File: src/rtl/instr_mem_loader.sv
// Boot-time instruction memory loader: packs a byte stream two bytes per word,
// writes consecutive addresses from 0, and releases the core hold once the load completes.
module instr_mem_loader #(
  parameter int ADDR_WIDTH = 10,
  parameter int DATA_WIDTH = 9,
  parameter int MEM_DEPTH  = 1024
) (
  input  logic                  clk,
  input  logic                  reset,
  input  logic                  start,
  input  logic [ADDR_WIDTH:0]   len,
  input  logic                  in_valid,
  input  logic [7:0]            in_data,
  output logic                  in_ready,
  output logic                  wr_en,
  output logic [ADDR_WIDTH-1:0] wr_addr,
  output logic [DATA_WIDTH-1:0] wr_data,
  output logic                  busy,
  output logic                  done,
  output logic                  error,
  output logic                  core_hold
);

  typedef enum logic [2:0] {
    IDLE = 3'd0,
    LO   = 3'd1,
    HI   = 3'd2,
    WR   = 3'd3,
    FIN  = 3'd4
  } state_t;

  localparam logic [ADDR_WIDTH:0]   DEPTH_W  = (ADDR_WIDTH+1)'(MEM_DEPTH);
  localparam logic [ADDR_WIDTH:0]   LEN_ONE  = (ADDR_WIDTH+1)'(1);
  localparam logic [ADDR_WIDTH:0]   LEN_ZERO = {(ADDR_WIDTH+1){1'b0}};
  localparam logic [ADDR_WIDTH-1:0] CNT_ONE  = ADDR_WIDTH'(1);
  localparam logic [ADDR_WIDTH-1:0] CNT_ZERO = {ADDR_WIDTH{1'b0}};

  // High-byte bits above the instruction width must be zero; none exist at width 16.
  function automatic logic hi_unused_set(input logic [7:0] b);
    logic [7:0] mask;
    mask = 8'hFF << (DATA_WIDTH - 8);
    return |(b & mask);
  endfunction

  state_t                  state_r, state_s;
  logic [ADDR_WIDTH:0]     len_r, len_s;
  logic [ADDR_WIDTH-1:0]   count_r, count_s;
  logic [7:0]              lo_byte_r, lo_byte_s;
  logic                    wr_en_r, wr_en_s;
  logic [ADDR_WIDTH-1:0]   wr_addr_r, wr_addr_s;
  logic [DATA_WIDTH-1:0]   wr_data_r, wr_data_s;
  logic                    done_r, done_s;
  logic                    error_r, error_s;
  logic                    hold_r, hold_s;
  logic                    in_ready_r, in_ready_s;
  logic                    busy_r, busy_s;
  logic                    len_ok_s;
  logic                    last_s;

  assign len_ok_s = (len != LEN_ZERO) && (len <= DEPTH_W);
  assign last_s   = ({1'b0, count_r} == (len_r - LEN_ONE));

  // Next-state and next-output decode for the load sequencer.
  always_comb begin
    state_s   = state_r;
    len_s     = len_r;
    count_s   = count_r;
    lo_byte_s = lo_byte_r;
    wr_en_s   = 1'b0;
    wr_addr_s = wr_addr_r;
    wr_data_s = wr_data_r;
    error_s   = error_r;
    hold_s    = hold_r;
    case (state_r)
      IDLE: begin
        if (start && len_ok_s) begin
          len_s   = len;
          count_s = CNT_ZERO;
          error_s = 1'b0;
          hold_s  = 1'b1;
          state_s = LO;
        end else if (start) begin
          error_s = 1'b1;
        end else begin
          state_s = IDLE;
        end
      end
      LO: begin
        if (in_valid) begin
          lo_byte_s = in_data;
          state_s   = HI;
        end else begin
          state_s = LO;
        end
      end
      HI: begin
        if (in_valid && hi_unused_set(in_data)) begin
          error_s = 1'b1;
          state_s = IDLE;
        end else if (in_valid) begin
          wr_en_s   = 1'b1;
          wr_addr_s = count_r;
          wr_data_s = DATA_WIDTH'({in_data, lo_byte_r});
          state_s   = WR;
        end else begin
          state_s = HI;
        end
      end
      WR: begin
        if (last_s) begin
          hold_s  = 1'b0;
          state_s = FIN;
        end else begin
          count_s = count_r + CNT_ONE;
          state_s = LO;
        end
      end
      FIN: begin
        state_s = IDLE;
      end
      default: begin
        state_s = IDLE;
      end
    endcase
    done_s     = (state_s == FIN);
    in_ready_s = (state_s == LO) || (state_s == HI);
    busy_s     = (state_s != IDLE);
  end

  // State and output registers with synchronous reset.
  always_ff @(posedge clk) begin
    if (reset) begin
      state_r    <= IDLE;
      len_r      <= LEN_ZERO;
      count_r    <= CNT_ZERO;
      lo_byte_r  <= 8'h00;
      wr_en_r    <= 1'b0;
      wr_addr_r  <= CNT_ZERO;
      wr_data_r  <= {DATA_WIDTH{1'b0}};
      done_r     <= 1'b0;
      error_r    <= 1'b0;
      hold_r     <= 1'b1;
      in_ready_r <= 1'b0;
      busy_r     <= 1'b0;
    end else begin
      state_r    <= state_s;
      len_r      <= len_s;
      count_r    <= count_s;
      lo_byte_r  <= lo_byte_s;
      wr_en_r    <= wr_en_s;
      wr_addr_r  <= wr_addr_s;
      wr_data_r  <= wr_data_s;
      done_r     <= done_s;
      error_r    <= error_s;
      hold_r     <= hold_s;
      in_ready_r <= in_ready_s;
      busy_r     <= busy_s;
    end
  end

  assign in_ready  = in_ready_r;
  assign wr_en     = wr_en_r;
  assign wr_addr   = wr_addr_r;
  assign wr_data   = wr_data_r;
  assign busy      = busy_r;
  assign done      = done_r;
  assign error     = error_r;
  assign core_hold = hold_r;

endmodule
File: config.mk
export PLATFORM = asap7
export DESIGN_NAME = instr_mem_loader
export DESIGN_NICKNAME = d
export VERILOG_FILES = /design/src/rtl/instr_mem_loader.sv
export SDC_FILE = /design/constraint.sdc
export NUM_CORES = 1
export LEC_CHECK = 0
export BUFFER_PORTS_ARGS = -buffer_cell BUFx4_ASAP7_75t_R
export CAP_MARGIN = 5
export CORE_MARGIN = 1.5
export CORE_UTILIZATION = 45
export CORNER = TC
export DETAILED_ROUTE_END_ITERATION = 8
export GPL_ROUTABILITY_DRIVEN = 0
export PLACE_DENSITY = 0.67
export SYNTH_ARGS = -nofsm -noshare
export SYNTH_HDL_FRONTEND = slang
export SYNTH_SLANG_ARGS = --single-unit
File: constraint.sdc
# times in ps, capacitances in fF
create_clock -name clk -period 358 [get_ports clk]
set_input_delay 35.8 -clock clk [delete_from_list [all_inputs] [get_ports clk]]
set_output_delay 35.8 -clock clk [all_outputs]
set_load 2 [all_outputs]
File: asap7_excerpts/config.mk
# Some lines of asap7/config.mk
# A value set with ?= is a default, which the design's own settings replace.
export DONT_USE_CELLS          = *x1p*_ASAP7* *xp*_ASAP7*
export DONT_USE_CELLS          += SDF* ICG*
export IO_PLACER_H             ?= M4
export IO_PLACER_V             ?= M5
export PLACE_DENSITY ?= 0.60
export MIN_ROUTING_LAYER       ?= M2
export MIN_CLK_ROUTING_LAYER   ?= M4
export MAX_ROUTING_LAYER       ?= M7
File: asap7_excerpts/tech.lef
# Some lines of asap7/lef/asap7_tech_1x_201209.lef
LAYER M2
  TYPE ROUTING ;
  DIRECTION HORIZONTAL ;
  WIDTH 0.018 ;
  PITCH 0.045 0.036 ;
END M2
LAYER M3
  TYPE ROUTING ;
  DIRECTION VERTICAL ;
  PITCH 0.036 ;
  WIDTH 0.018 ;
END M3
LAYER M4
  TYPE ROUTING ;
  DIRECTION HORIZONTAL ;
  PITCH 0.048 ;
  WIDTH 0.024 ;
END M4
LAYER M5
  TYPE ROUTING ;
  DIRECTION VERTICAL ;
  PITCH 0.048 ;
  WIDTH 0.024 ;
END M5
LAYER M6
  TYPE ROUTING ;
  DIRECTION HORIZONTAL ;
  PITCH 0.064 ;
  WIDTH 0.032 ;
END M6
LAYER M7
  TYPE ROUTING ;
  DIRECTION VERTICAL ;
  PITCH 0.064 ;
  WIDTH 0.032 ;
  TYPE ROUTING ;
  DIRECTION VERTICAL ;
END M7
# Some lines of asap7/lef/asap7sc7p5t_28_R_1x_220121a.lef
SITE asap7sc7p5t
  CLASS CORE ;
  SIZE 0.054 BY 0.270 ;
END asap7sc7p5t
File: asap7_excerpts/setRC.tcl
# Some lines of asap7/setRC.tcl
# Resistance in kohm and capacitance in fF, per um of wire. Final timing uses extracted values instead.
set_layer_rc -layer M2 -resistance 4.62311E-02 -capacitance 1.84542E-01
set_layer_rc -layer M3 -resistance 3.63251E-02 -capacitance 1.53955E-01
set_layer_rc -layer M4 -resistance 2.03083E-02 -capacitance 1.89434E-01
set_layer_rc -layer M5 -resistance 1.93005E-02 -capacitance 1.71593E-01
set_layer_rc -layer M6 -resistance 1.18619E-02 -capacitance 1.76146E-01
set_layer_rc -layer M7 -resistance 1.25311E-02 -capacitance 1.47030E-01
set_wire_rc -signal -resistance 3.23151E-02 -capacitance 1.73323E-01
set_wire_rc -clock -resistance 5.13971E-02 -capacitance 1.44549E-01
File: asap7_excerpts/cells.lib
/* Parts of the Liberty data used for synthesis and timing (excerpt, values as in the source).
   Cells: for some kinds of gate, the type with the most total area after synthesis (run 1). It also
   covers part of the worst setup path after synthesis (run 1). Some of that path's arcs have their
   delay table, with only the index points near the path's slews and loads. Where several tables fit
   an arc's edges, the slowest sets its delay; tables that set no delay on this path are left out.
   Further tables are examples, with their first few index points only. All files have the units and
   conditions of the first. Other cells, attributes and tables are omitted. */
/* asap7/lib/NLDM/asap7sc7p5t_AO_RVT_TT_nldm_211120.lib.gz */
library (asap7sc7p5t_AO_RVT_TT_nldm_211120) {
  delay_model : table_lookup;
  capacitive_load_unit (1,ff);
  leakage_power_unit : "1pW";
  time_unit : "1ps";
  voltage_unit : "1V";
  nom_temperature : 25;
  nom_voltage : 0.7;
  operating_conditions (PVT_0P7V_25C) {
    process : 1;
    temperature : 25;
    voltage : 0.7;
  }
  lu_table_template (delay_template_7x7_x1) {
    variable_1 : input_net_transition;
    variable_2 : total_output_net_capacitance;
  }
  cell (AO21x1_ASAP7_75t_R) {
    area : 0.08748;
    leakage_power () {
      value : 121.333;
    }
    pin (Y) {
      direction : output;
      function : "(A1 * A2) + (B)";
    }
    pin (A1) {
      direction : input;
      capacitance : 0.556025;
      rise_capacitance : 0.556025;
      fall_capacitance : 0.547479;
    }
    pin (A2) {
      direction : input;
      capacitance : 0.57002;
      rise_capacitance : 0.57002;
      fall_capacitance : 0.56961;
    }
    pin (B) {
      direction : input;
      capacitance : 0.570737;
      rise_capacitance : 0.56451;
      fall_capacitance : 0.570737;
    }
  }
  cell (AO21x2_ASAP7_75t_R) {
    area : 0.10206;
    pin (Y) {
      direction : output;
      function : "(A1 * A2) + (B)";
      timing () {
        related_pin : "B";
        timing_sense : positive_unate;
        timing_type : combinational;
        when : "(!A1 * A2)";
        cell_fall (delay_template_7x7_x1) {
          index_1 ("5, 10");
          index_2 ("1.44, 2.88");
          values ( \
            "25.3696, 28.8538", \
            "26.6295, 30.1124" \
          );
        }
      }
    }
    pin (A1) {
      direction : input;
      capacitance : 0.556339;
      rise_capacitance : 0.556339;
      fall_capacitance : 0.548766;
    }
    pin (A2) {
      direction : input;
      capacitance : 0.5718;
      rise_capacitance : 0.5718;
      fall_capacitance : 0.571398;
    }
    pin (B) {
      direction : input;
      capacitance : 0.572446;
      rise_capacitance : 0.565206;
      fall_capacitance : 0.572446;
    }
  }
}
/* asap7/lib/NLDM/asap7sc7p5t_INVBUF_RVT_TT_nldm_220122.lib.gz */
library (asap7sc7p5t_INVBUF_RVT_TT_nldm_211120) {
  lu_table_template (delay_template_7x7_x1) {
    variable_1 : input_net_transition;
    variable_2 : total_output_net_capacitance;
  }
  cell (BUFx6f_ASAP7_75t_R) {
    area : 0.1458;
    pin (Y) {
      direction : output;
      function : "A";
      timing () {
        related_pin : "A";
        timing_sense : positive_unate;
        timing_type : combinational;
        cell_rise (delay_template_7x7_x1) {
          index_1 ("10, 20, 40");
          index_2 ("5.76, 11.52");
          values ( \
            "18.8364, 23.095", \
            "22.1322, 26.3731", \
            "27.1907, 31.4782" \
          );
        }
      }
    }
    pin (A) {
      direction : input;
      capacitance : 1.20287;
      rise_capacitance : 1.20169;
      fall_capacitance : 1.20287;
    }
  }
  cell (INVx1_ASAP7_75t_R) {
    area : 0.04374;
    leakage_power () {
      value : 51.1588;
    }
    pin (Y) {
      direction : output;
      function : "!A";
    }
    pin (A) {
      direction : input;
      capacitance : 0.619928;
      rise_capacitance : 0.619928;
      fall_capacitance : 0.619647;
    }
  }
}
/* asap7/lib/NLDM/asap7sc7p5t_OA_RVT_TT_nldm_211120.lib.gz */
library (asap7sc7p5t_OA_RVT_TT_nldm_211120) {
  power_lut_template (power_template_7x7_x1) {
    variable_1 : input_transition_time;
    variable_2 : total_output_net_capacitance;
  }
  cell (OA211x2_ASAP7_75t_R) {
    area : 0.11664;
    leakage_power () {
      value : 158.446;
    }
    pin (Y) {
      direction : output;
      function : "(A1 * B * C) + (A2 * B * C)";
      internal_power () {
        related_pin : "C";
        when : "(!A1 * A2 * B)";
        rise_power (power_template_7x7_x1) {
          index_1 ("5, 10");
          index_2 ("1.44, 2.88, 5.76");
          values ( \
            "0.182451, 0.188444, 0.196101", \
            "0.18054, 0.186668, 0.194851" \
          );
        }
      }
    }
    pin (A1) {
      direction : input;
      capacitance : 0.488092;
      rise_capacitance : 0.483123;
      fall_capacitance : 0.488092;
    }
    pin (A2) {
      direction : input;
      capacitance : 0.516908;
      rise_capacitance : 0.516651;
      fall_capacitance : 0.516908;
    }
    pin (B) {
      direction : input;
      capacitance : 0.393812;
      rise_capacitance : 0.393812;
      fall_capacitance : 0.387549;
    }
    pin (C) {
      direction : input;
      capacitance : 0.404454;
      rise_capacitance : 0.404454;
      fall_capacitance : 0.395856;
    }
  }
}
/* asap7/lib/NLDM/asap7sc7p5t_SEQ_RVT_TT_nldm_220123.lib */
library (asap7sc7p5t_SEQ_RVT_TT_nldm_220123) {
  lu_table_template (delay_template_7x7) {
    variable_1 : input_net_transition;
    variable_2 : total_output_net_capacitance;
  }
  power_lut_template (passive_power_template_7x1) {
    variable_1 : input_transition_time;
  }
  cell (DFFHQNx1_ASAP7_75t_R) {
    area : 0.2916;
    leakage_power () {
      value : 229.737;
    }
    pin (QN) {
      direction : output;
      function : "IQN";
      timing () {
        related_pin : "CLK";
        timing_sense : non_unate;
        timing_type : rising_edge;
        cell_rise (delay_template_7x7) {
          index_1 ("5, 10");
          index_2 ("2.88, 5.76, 11.52");
          values ( \
            "59.6949, 73.0025, 96.6372", \
            "61.4278, 74.7336, 98.3684" \
          );
        }
      }
    }
    pin (CLK) {
      direction : input;
      capacitance : 0.474736;
      rise_capacitance : 0.474467;
      fall_capacitance : 0.474736;
      internal_power () {
        when : "(!D * !QN)";
        fall_power (passive_power_template_7x1) {
          index_1 ("5, 10, 20");
          values ( \
            "0.573837, 0.570405, 0.564506" \
          );
        }
      }
    }
    pin (D) {
      direction : input;
      capacitance : 0.558822;
      rise_capacitance : 0.558822;
      fall_capacitance : 0.555706;
    }
    ff (IQN,IQNN) {
      clocked_on : "CLK";
      next_state : "!D";
    }
  }
}
/* asap7/lib/NLDM/asap7sc7p5t_SIMPLE_RVT_TT_nldm_211120.lib.gz */
library (asap7sc7p5t_SIMPLE_RVT_TT_nldm_211120) {
  lu_table_template (delay_template_7x7_x1) {
    variable_1 : input_net_transition;
    variable_2 : total_output_net_capacitance;
  }
  cell (AND4x1_ASAP7_75t_R) {
    area : 0.10206;
    pin (Y) {
      direction : output;
      function : "(A * B * C * D)";
      timing () {
        related_pin : "B";
        timing_sense : positive_unate;
        timing_type : combinational;
        cell_rise (delay_template_7x7_x1) {
          index_1 ("20, 40, 80");
          index_2 ("0.72, 1.44");
          values ( \
            "31.2459, 35.3909", \
            "35.6354, 39.8292", \
            "42.0412, 46.3338" \
          );
        }
      }
    }
    pin (A) {
      direction : input;
      capacitance : 0.59462;
      rise_capacitance : 0.593463;
      fall_capacitance : 0.59462;
    }
    pin (B) {
      direction : input;
      capacitance : 0.552521;
      rise_capacitance : 0.552521;
      fall_capacitance : 0.541169;
    }
    pin (C) {
      direction : input;
      capacitance : 0.549304;
      rise_capacitance : 0.549304;
      fall_capacitance : 0.53609;
    }
    pin (D) {
      direction : input;
      capacitance : 0.567779;
      rise_capacitance : 0.567779;
      fall_capacitance : 0.554802;
    }
  }
  cell (NAND2x1_ASAP7_75t_R) {
    area : 0.08748;
    leakage_power () {
      value : 91.2355;
    }
    pin (Y) {
      direction : output;
      function : "(!A) + (!B)";
    }
    pin (A) {
      direction : input;
      capacitance : 0.990183;
      rise_capacitance : 0.990183;
      fall_capacitance : 0.953971;
    }
    pin (B) {
      direction : input;
      capacitance : 0.990331;
      rise_capacitance : 0.988843;
      fall_capacitance : 0.990331;
    }
  }
  cell (OR5x1_ASAP7_75t_R) {
    area : 0.11664;
    pin (Y) {
      direction : output;
      function : "(A) + (B) + (C) + (D) + (E)";
      timing () {
        related_pin : "D";
        timing_sense : positive_unate;
        timing_type : combinational;
        cell_fall (delay_template_7x7_x1) {
          index_1 ("5, 10");
          index_2 ("0.72, 1.44");
          values ( \
            "44.6908, 49.2115", \
            "45.8259, 50.3696" \
          );
        }
      }
    }
    pin (A) {
      direction : input;
      capacitance : 0.516661;
      rise_capacitance : 0.516661;
      fall_capacitance : 0.515297;
    }
    pin (B) {
      direction : input;
      capacitance : 0.469667;
      rise_capacitance : 0.458156;
      fall_capacitance : 0.469667;
    }
    pin (C) {
      direction : input;
      capacitance : 0.468006;
      rise_capacitance : 0.456165;
      fall_capacitance : 0.468006;
    }
    pin (D) {
      direction : input;
      capacitance : 0.468636;
      rise_capacitance : 0.457041;
      fall_capacitance : 0.468636;
    }
    pin (E) {
      direction : input;
      capacitance : 0.505944;
      rise_capacitance : 0.493509;
      fall_capacitance : 0.505944;
    }
  }
  cell (XNOR2x2_ASAP7_75t_R) {
    area : 0.16038;
    pin (Y) {
      direction : output;
      function : "(A * B) + (!A * !B)";
      timing () {
        related_pin : "B";
        timing_sense : negative_unate;
        timing_type : combinational;
        when : "!A";
        cell_fall (delay_template_7x7_x1) {
          index_1 ("10, 20");
          index_2 ("1.44, 2.88");
          values ( \
            "35.6131, 39.2336", \
            "38.2382, 41.883" \
          );
        }
      }
    }
    pin (A) {
      direction : input;
      capacitance : 0.972655;
      rise_capacitance : 0.968393;
      fall_capacitance : 0.972655;
    }
    pin (B) {
      direction : input;
      capacitance : 0.940348;
      rise_capacitance : 0.940348;
      fall_capacitance : 0.83577;
    }
  }
}
# Yosys cells after proc, flatten, opt, wreduce, memory -nomap -nowiden
# Cells that the tools add are included.
# totals
ramBits	0
inputBits	23
mem_count	0
wordCells	64
latchBits	0
regBits	57
rom_bits	0
output_inout_bits	25
# classes
div_mod_pow	0
add_sub_neg	2
mux	18
shifts	0
reduce_logical	17
multipliers	0
magnitude_cmp	1
n_eq_ne	12
bitwise_logic	2
# op_table
operator	count
two-way mux 10 bit	2
case mux 10 bit (2 select lines)	1
case mux 3 bit (4 select lines)	1
AND reduction 3 bit	4
== test 10 x 11 -> 1 bit	1
less-or-equal comparator 11 bit, second input constant	1
nonzero test 11 bit	1
subtractor 11 x 1 -> 11 bit, second input constant	1
adder 10 x 1 -> 10 bit, second input constant	1
== test 3 x 2 -> 1 bit, second input constant	3
two-way mux 3 bit	3
inequality test 2 bit, second input constant	4
two-way mux 1 bit	7
OR reduction 7 bit	1
== test 3 x 1 -> 1 bit, second input constant	2
two-way mux 2 bit	2
case mux 1 bit (2 select lines)	2
AND reduction 2 bit	2
nonzero test 2 bit	2
== test 3 bit, second input constant	1
logical AND 1 bit	3
zero test 3 bit	1
inequality test 3 bit, second input constant	1
nonzero test 3 bit	1
3 further kinds	4

# Logic depth before layout (Yosys ltp)
# Gate-level depths: netlist (run 1).
# depth
ltp_word	7
ltp_mapped	10
ltp_nobuf	7

# Worst setup path after synthesis (run 1)
# Ideal clock, no wire load.
# synth_path
path_kind	register to register
startpoint	reg len_r[2]
endpoint	reg count_r[0]
n_path_buf	1
period_less_slack_ps	332.4
setup_ps	5.7
path_slack_ps	25.6
path_stages_with_launch	9
t_arrival_ps	326.7
required_ps	352.3
cell_sequence	DFFHQNx1 AND4x1 BUFx6f AND3x1 XNOR2x2 OR5x1 OR5x1 AND4x1 AO21x2
# synth_via
elab_chain_cells	4
# synth_lines
element	line	source
start: declaration	46	logic [ADDR_WIDTH:0] len_r, len_s;
start signal: assignment	147	len_r <= len_s;
subtractor 11 x 1 -> 11 bit	61	assign last_s = ({1'b0, count_r} == (len_r - LEN_ONE));
== test 10 x 11 -> 1 bit	61	
inequality test 2 bit (no line)	-	
AND reduction 3 bit (no line)	-	
end signal: assignment	148	count_r <= count_s;
end: declaration	47	logic [ADDR_WIDTH-1:0] count_r, count_s;
# No other way between the ends.
# A chain may end at the register's enable or synchronous reset.

# Worst setup path in the final report (run 1)
# layout_path
startpoint	reg len_r[2]
endpoint	reg count_r[1]
# The elaborated chain is that of the path after synthesis.

# Cells and area after synthesis (run 1), for the excerpt's cell types
# synth_cell_usage
cell_type	count	total_area_um2
DFFHQNx1	56	16.330
OA211x2	41	4.782
NAND2x1	34	2.974
INVx1	47	2.056
AO21x1	21	1.837
XNOR2x2	8	1.283
AND4x1	11	1.123
OR5x1	4	0.467
BUFx6f	3	0.437
AO21x2	1	0.102
types not in the excerpt (26)	104	11.635
total	330	43.026

# Slew, load and delay along the worst setup path after synthesis (run 1)
# Ideal clock, no wire load.
# synth_launch
path_kind	register to register
launch_clock_arrival_ps	0.0
# synth_path_arcs
cell_type	arc	edge_in_out	input_slew_ps	load_fF	cell_delay_ps
DFFHQNx1	CLK->QN	rise->rise	0.0	4.27	64.4
AND4x1	B->Y	rise->rise	48.5	1.20	39.8
BUFx6f	A->Y	rise->rise	19.5	7.82	23.5
AND3x1	B->Y	rise->rise	15.9	0.94	26.6
XNOR2x2	B->Y	rise->fall	15.7	0.47	34.6
OR5x1	D->Y	fall->fall	8.7	1.07	47.8
OR5x1	E->Y	fall->fall	18.9	0.55	47.2
AND4x1	D->Y	fall->fall	14.9	0.57	19.0
AO21x2	B->Y	fall->fall	7.7	0.56	23.9
# synth_path_end
t_arrival_ps	326.7
required_ps	352.3
path_slack_ps	25.6

==> results of run 1 <==
-- critical path, delay by kind of cell (launching register included) --
kind / cells / cell delay, ps
xor+xnor: 1 / 41
flops: 1 / 63
simple gates: 3 / 121
compound gates: 3 / 98
-- power by group --
group	internal, uW	total [uW]	switching (uW)
registers	192	197	4.86
clock network	49.8	108	58.4
logic	42.0	76.2	34.2
-- synthesized netlist by cell type --
cell	number	area share [%]
AO32x1	5	1.4
OR2x2	4	0.81
NAND2x1	34	6.9
AO221x1	3	1.0
DFFHQNx1	56	38
OAI21x1	3	0.81
AO22x1	3	0.91
BUFx12f	2	1.2
BUFx2	13	2.2
AND4x1	11	2.6
OR3x1	7	1.4
AOI221x1	1	0.47
AO21x2	1	0.24
BUFx3	2	0.41
AOI21x1	5	1.4
BUFx4f	1	0.27
AO31x2	1	0.54
XNOR2x2	8	3.0
NOR3x1	1	0.37
OA21x2	4	0.95
AND2x4	2	0.68
XNOR2x1	1	0.41
BUFx6f	3	1.0
AOI211x1	1	0.41
AO21x1	21	4.3
OR4x1	7	1.7
AND3x1	14	2.8
OR5x1	4	1.1
XOR2x2	8	3.0
OA211x2	41	11
AND3x4	1	0.47
NAND3x1	2	0.75
AND2x2	5	1.0
INVx1	47	4.8
NOR2x1	7	1.4
AND5x1	1	0.27
-- per-layer routing --
metal / GRT usage (%) / vias to the layer above
M7: 0 / -
M2: 14.64 / 1630
M5: 1.989 / 0
M6: 0 / 0
M1: - / 1246
M4: 1.693 / 25
M3: 10.98 / 135
-- placed cells by master (no fill, tap or decap), types with 4 or more instances in the layout --
master / instances
AND2x2: 5
AO21x1: 21
INVx1: 47
OA211x2: 41
BUFx3: 15
NOR2x1: 7
BUFx4: 47
AOI21x1: 5
OR4x1: 7
XOR2x2: 8
AO32x1: 5
OR5x1: 4
OR2x2: 4
AND3x1: 14
XNOR2x2: 8
AND4x1: 10
NAND2x1: 34
OR3x1: 7
OA21x2: 4
DFFHQNx1: 56
BUFx2: 7
-- layout make-up --
class | count | share of cell area, %
inverters | 47 | 4.107
repair buffers | 63 | 12.35
well taps | 70 | 4.078
clock buffers | 8 | 1.981
multi-input cells | 206 | 44.86
flip-flops and latches | 56 | 32.62
-- timing repair --
action	4_1_cts	5_1_grt
hold buffers	1	0
hold endpoints to repair	1	0
endpoints found under the setup margin	0	4
resized for setup	0	1
-- final timing paths --
path                    from    endpoint
hold reg to reg    core_hold   core_hold
hold / removal    in_data[0]  wr_data[8]
setup reg to reg    len_r[2]  count_r[1]
setup / recovery    len_r[2]  count_r[1]
-- registers in the layout (all words and copies together), names as in the netlist --
name / cells
wr_en: 1
wr_addr: 10
error: 1
core_hold: 1
lo_byte_r: 8
state_r: 3
busy: 1
wr_data: 9
len_r: 11
count_r: 10
in_ready: 1
-- per-stage QoR --
stage	cells	util, %	cell area, um2	setup slack [ps]	total power [uW]
after floorplan	330	-	43.03	25.58	266.1
after global placement	441	53.32	48.97	19.12	281.0
after detailed placement	441	53.32	48.97	13.52	281.3
after CTS	450	54.48	50.04	9.707	383.3
after global routing	450	54.49	50.05	7.074	391.7
final	450	54.49	50.05	20.03	381.2
-- logic make-up (layout without fill, tap and decap cells) --
| group | count (synthesis) | in the layout |
|---|---|---|
| AOI/OAI and AO/OA | 89 | 89 |
| xor gates and xnor gates | 17 | 17 |
| buffers and inverters | 68 | 118 |
| DFF | 56 | 56 |
| and+or+nand+nor | 100 | 100 |
==> impl_metrics.tcl, run 1 <==
set metrics [dict create \
    maxCapViolCount 0 \
    cts_tree "built" \
    drtIter0Drc 63 \
    routed_via_density 6.747 \
    worst_slew_pin_slew_ps 180.5 \
    clk_latency_ps 61 \
    timing.hold.ws_ps 7.462 \
    regArea_um2 16.33 \
    hold_violations 0 \
    clk_pin_slew_worst_paths_ps 51 \
    reg2reg_depth 7 \
    required_ps 405 \
    cp.arrival_ps 385 \
    grt.overflow.total 0 \
    cts-root-buf "BUFx2" \
    htree_levels 2 \
    ant_nets 0 \
    drtPass1Iterations 4 \
    cts_setup_buffers 0 \
    hold_depth 2 \
    finalSetupViolCount 0 \
    grt_max_degree 31 \
    die_area_um2 163.3 \
    finalClockSkew_ps 6.966 \
    numClockSinks 56 \
    num_vias 3036 \
    synthAdderAreaFrac_pct 0 \
    ios 48 \
    grt_first_pass_wirelength_mm 1.313 \
    n_antenna_cell 0 \
    worstSetupPathType "flop to flop" \
    r2r_slack_ps 20 \
    drcViolationCount 0 \
    wl_per_cell_um 1.789 \
    setup.worst_path.end_class "flop" \
    core_area_um2 91.85 \
    slowest_delay_ps 63 \
    status "finished, final reports clean" \
    die_w_um 12.78 \
    hpwl_um 613.9 \
    wl_m4_um 55 \
    drt-total-wl_um 805 \
    path_cells "AND4x2, XNOR2x2, OR3x1, AOI221x1, AO21x1, AND2x4, AO221x1" \
    numCtsBuffers 5 \
    fmax_mhz 2959 \
    syn_area_per_cell_um2 0.1304 \
    drt-m2-wl_um 360 \
    port_buffers 47 \
    multi_input_area_um2 22.45 \
    slew_headroom_pct 43.59 \
    slew_viol_final 0 \
    cp_max_fo 9 \
    ys_ff_latch 56 \
    die_y_um 12.78 \
    synth_comb_area_leader "compound AO/OA/AOI/OAI gates" \
    yosys_warnings 1 \
    synth-simple-area-share_pct 22.33 \
    p_leak_uw 0.04850 \
    synth_compound_area_share_pct 23.45 \
    tns_ps 0 \
    m3WireLength_um 361 \
    syn-instance-count 330 \
    fillers 522 \
    layout-drive-gt1-share_pct 38.68 \
    area_growth_pct 16.33 \
    syn-cell-area_um2 43.03 \
    first_global_vias 2809 \
    synth_xor_area_share_pct 6.371 \
    yosysSeqAreaShare_pct 37.95 \
    rows 35 \
    min_period_ps 338.0 \
    yosysUniqueCellTypes 36 \
    rsz0062_at_grt "false" \
    min_path_type "input pin to flop" \
    synth_nets 353 \
    grt_util_all_layers_pct 5.987 \
    final_nets 402 \
    slowest_stage "DFFHQNx1" \
    start_util_pct 46.84 \
    vdd_drop_max_mv 2.228 \
    layout_worst_path_cycle_share_pct 94.40 \
    highest_layer "M5" \
    cellPowerDensity_nw_per_um2 7615 \
    crit_path_start_kind "flop" \
    cts_buffer_depth 2 \
]
No activity file was read; power rests on OpenSTA's default activity.
==> run 2: changes to the inputs <==
Settings changed: CORE_ASPECT_RATIO set to 0.5.
==> run 2 against run 1 <==
Effect of this change: die area up 2.2%; non-clock buffer count shrank 1; global-route usage grew 0.15 points; wire length grew 4.5%; setup slack gained 1.1 ps; total power down 0.49%; critical path type unchanged; critical endpoint is now count_r[8].
==> impl_metrics.tcl, run 2 (synthesis results as in run 1) <==
set metrics [dict create \
    grtUsagem2_pct 15.13 \
    grt.overflow.total 0 \
    numCtsBuffers 5 \
    cts-root-buf "BUFx4" \
    rows 25 \
    path_cells "AND4x1, BUFx3, AND3x1, OR4x1, AOI221x1, AO21x1, AO22x1, AO32x1" \
    p_leak_uw 0.04816 \
    die_y_um 9.914 \
    post_cts_resized 0 \
    first_global_vias 2834 \
    htree_levels 2 \
    die_w_um 16.83 \
    num_vias 3104 \
    final_cell_mix "56 x DFFHQNx1, 52 x BUFx4, 47 x INVx1" \
    min_period_ps 336.8 \
    hold_violations 0 \
    final_util_pct 53.27 \
    setup.worst_path.end_class "flop" \
    ios 48 \
    area_growth_pct 15.08 \
    n_antenna_cell 0 \
    cts_setup_buffers 0 \
    slowest_delay_ps 59 \
    largest_reg_flops 11 \
    tns_ps 0 \
    drt-total-wl_um 841 \
    layout_worst_path_cycle_share_pct 94.09 \
    fmax_mhz 2969 \
    rsz0062_at_grt "false" \
    core_area_um2 92.95 \
    drcViolationCount 0 \
    status "finished, final reports clean" \
    worst_slew_pin_slew_ps 149.4 \
    finalClockSkew_ps 4.907 \
    cts_tree "built" \
    grt_busiest_layer "M2" \
    port_buffers 47 \
    clk_pin_slew_worst_paths_ps 33 \
    start_util_pct 46.29 \
    die_area_um2 166.8 \
    worstSetupPathType "flop to flop" \
    grt_first_pass_wirelength_mm 1.360 \
    clk_latency_ps 62 \
    wl_per_cell_um 1.960 \
    cts_hold_buf 1 \
    slew_viol_final 0 \
    final_common_cell "DFFHQNx1" \
    cellPowerDensity_nw_per_um2 7660 \
    gr-usage-m4_pct 2.062 \
    maxCapViolCount 0 \
    crit_path_start_kind "flop" \
    final_nets 401 \
    finalSetupViolCount 0 \
    cp.arrival_ps 398 \
    numClockSinks 56 \
    min_path_type "input pin to flop" \
    timing.hold.ws_ps 9.285 \
    drtIter0Drc 134 \
    required_ps 419 \
    ant_nets 0 \
    grt_util_all_layers_pct 6.140 \
    slowest_stage "DFFHQNx1" \
    cts_buffer_depth 2 \
    cp_max_fo 8 \
    hpwl_um 645.6 \
    globalRoutem3Util_pct 11.09 \
    grt_max_degree 26 \
    regMostFlops "len_r" \
    layout-drive-gt1-share_pct 38.26 \
    drtPass1Iterations 3 \
    vdd_drop_max_mv 2.566 \
    slew_headroom_pct 53.33 \
    routed_via_density 7.235 \
]
==> run 2: critical path: cells and delay by family (launching register included) <==
kind / cells / cell delay, ps
AO/OA/AOI/OAI: 4 / 139
flip-flops: 1 / 59
buffers and inverters: 1 / 33
AND/OR/NAND/NOR: 3 / 103
==> run 2: metrics by stage <==
| stage | setup slack [ps] | total power, uW | cell area (um2) | std cells |
|---|---|---|---|---|
| floorplan | 25.58 | 266.1 | 43.03 | 330 |
| global placement | 27.70 | 280.7 | 48.30 | 420 |
| detailed placement | 24.04 | 281.8 | 48.30 | 420 |
| CTS | 20.54 | 380.5 | 49.51 | 429 |
| global route | 10.01 | 390.0 | 49.51 | 429 |
| finish | 21.16 | 379.3 | 49.51 | 429 |
==> run 2: path summary, 6_finish.rpt <==
kind	from	end	slack, ps	depth (start not counted)
setup / recovery	len_r[0]	count_r[8]	21	8
hold / removal	reset	state_r[1]	9	3
setup reg to reg	len_r[0]	count_r[8]	21	8
hold reg to reg	core_hold	core_hold	65	2
==> run 2: layout make-up <==
class	instances	area, um2
Fill cell	489	43.43
Multi-Input combinational cell	206	22.44
Inverter	47	2.056
Tap cell	50	1.458
Clock inverter	2	0.4228
Timing Repair Buffer	62	6.094
Sequential cell	56	16.33
Clock buffer	6	0.7144
==> run 2: metal layers <==
layer / vias to the layer above / routed length, um
M1: 1244 / -
M2: 1669 / 367
M3: 159 / 376
M4: 32 / 74
M5: 0 / 22
M6: 0 / 0
M7: - / 0
==> run 2: power by group <==
| part | total [uW] | internal (uW) | switching (uW) | leakage (uW) |
|---|---|---|---|---|
| logic | 76.6 | 41.8 | 34.9 | 0.0346 |
| clock network | 106 | 41.1 | 64.4 | 0.00116 |
| registers | 197 | 192 | 4.84 | 0.0124 |
| total | 379 | 275 | 104 | 0.0482 |
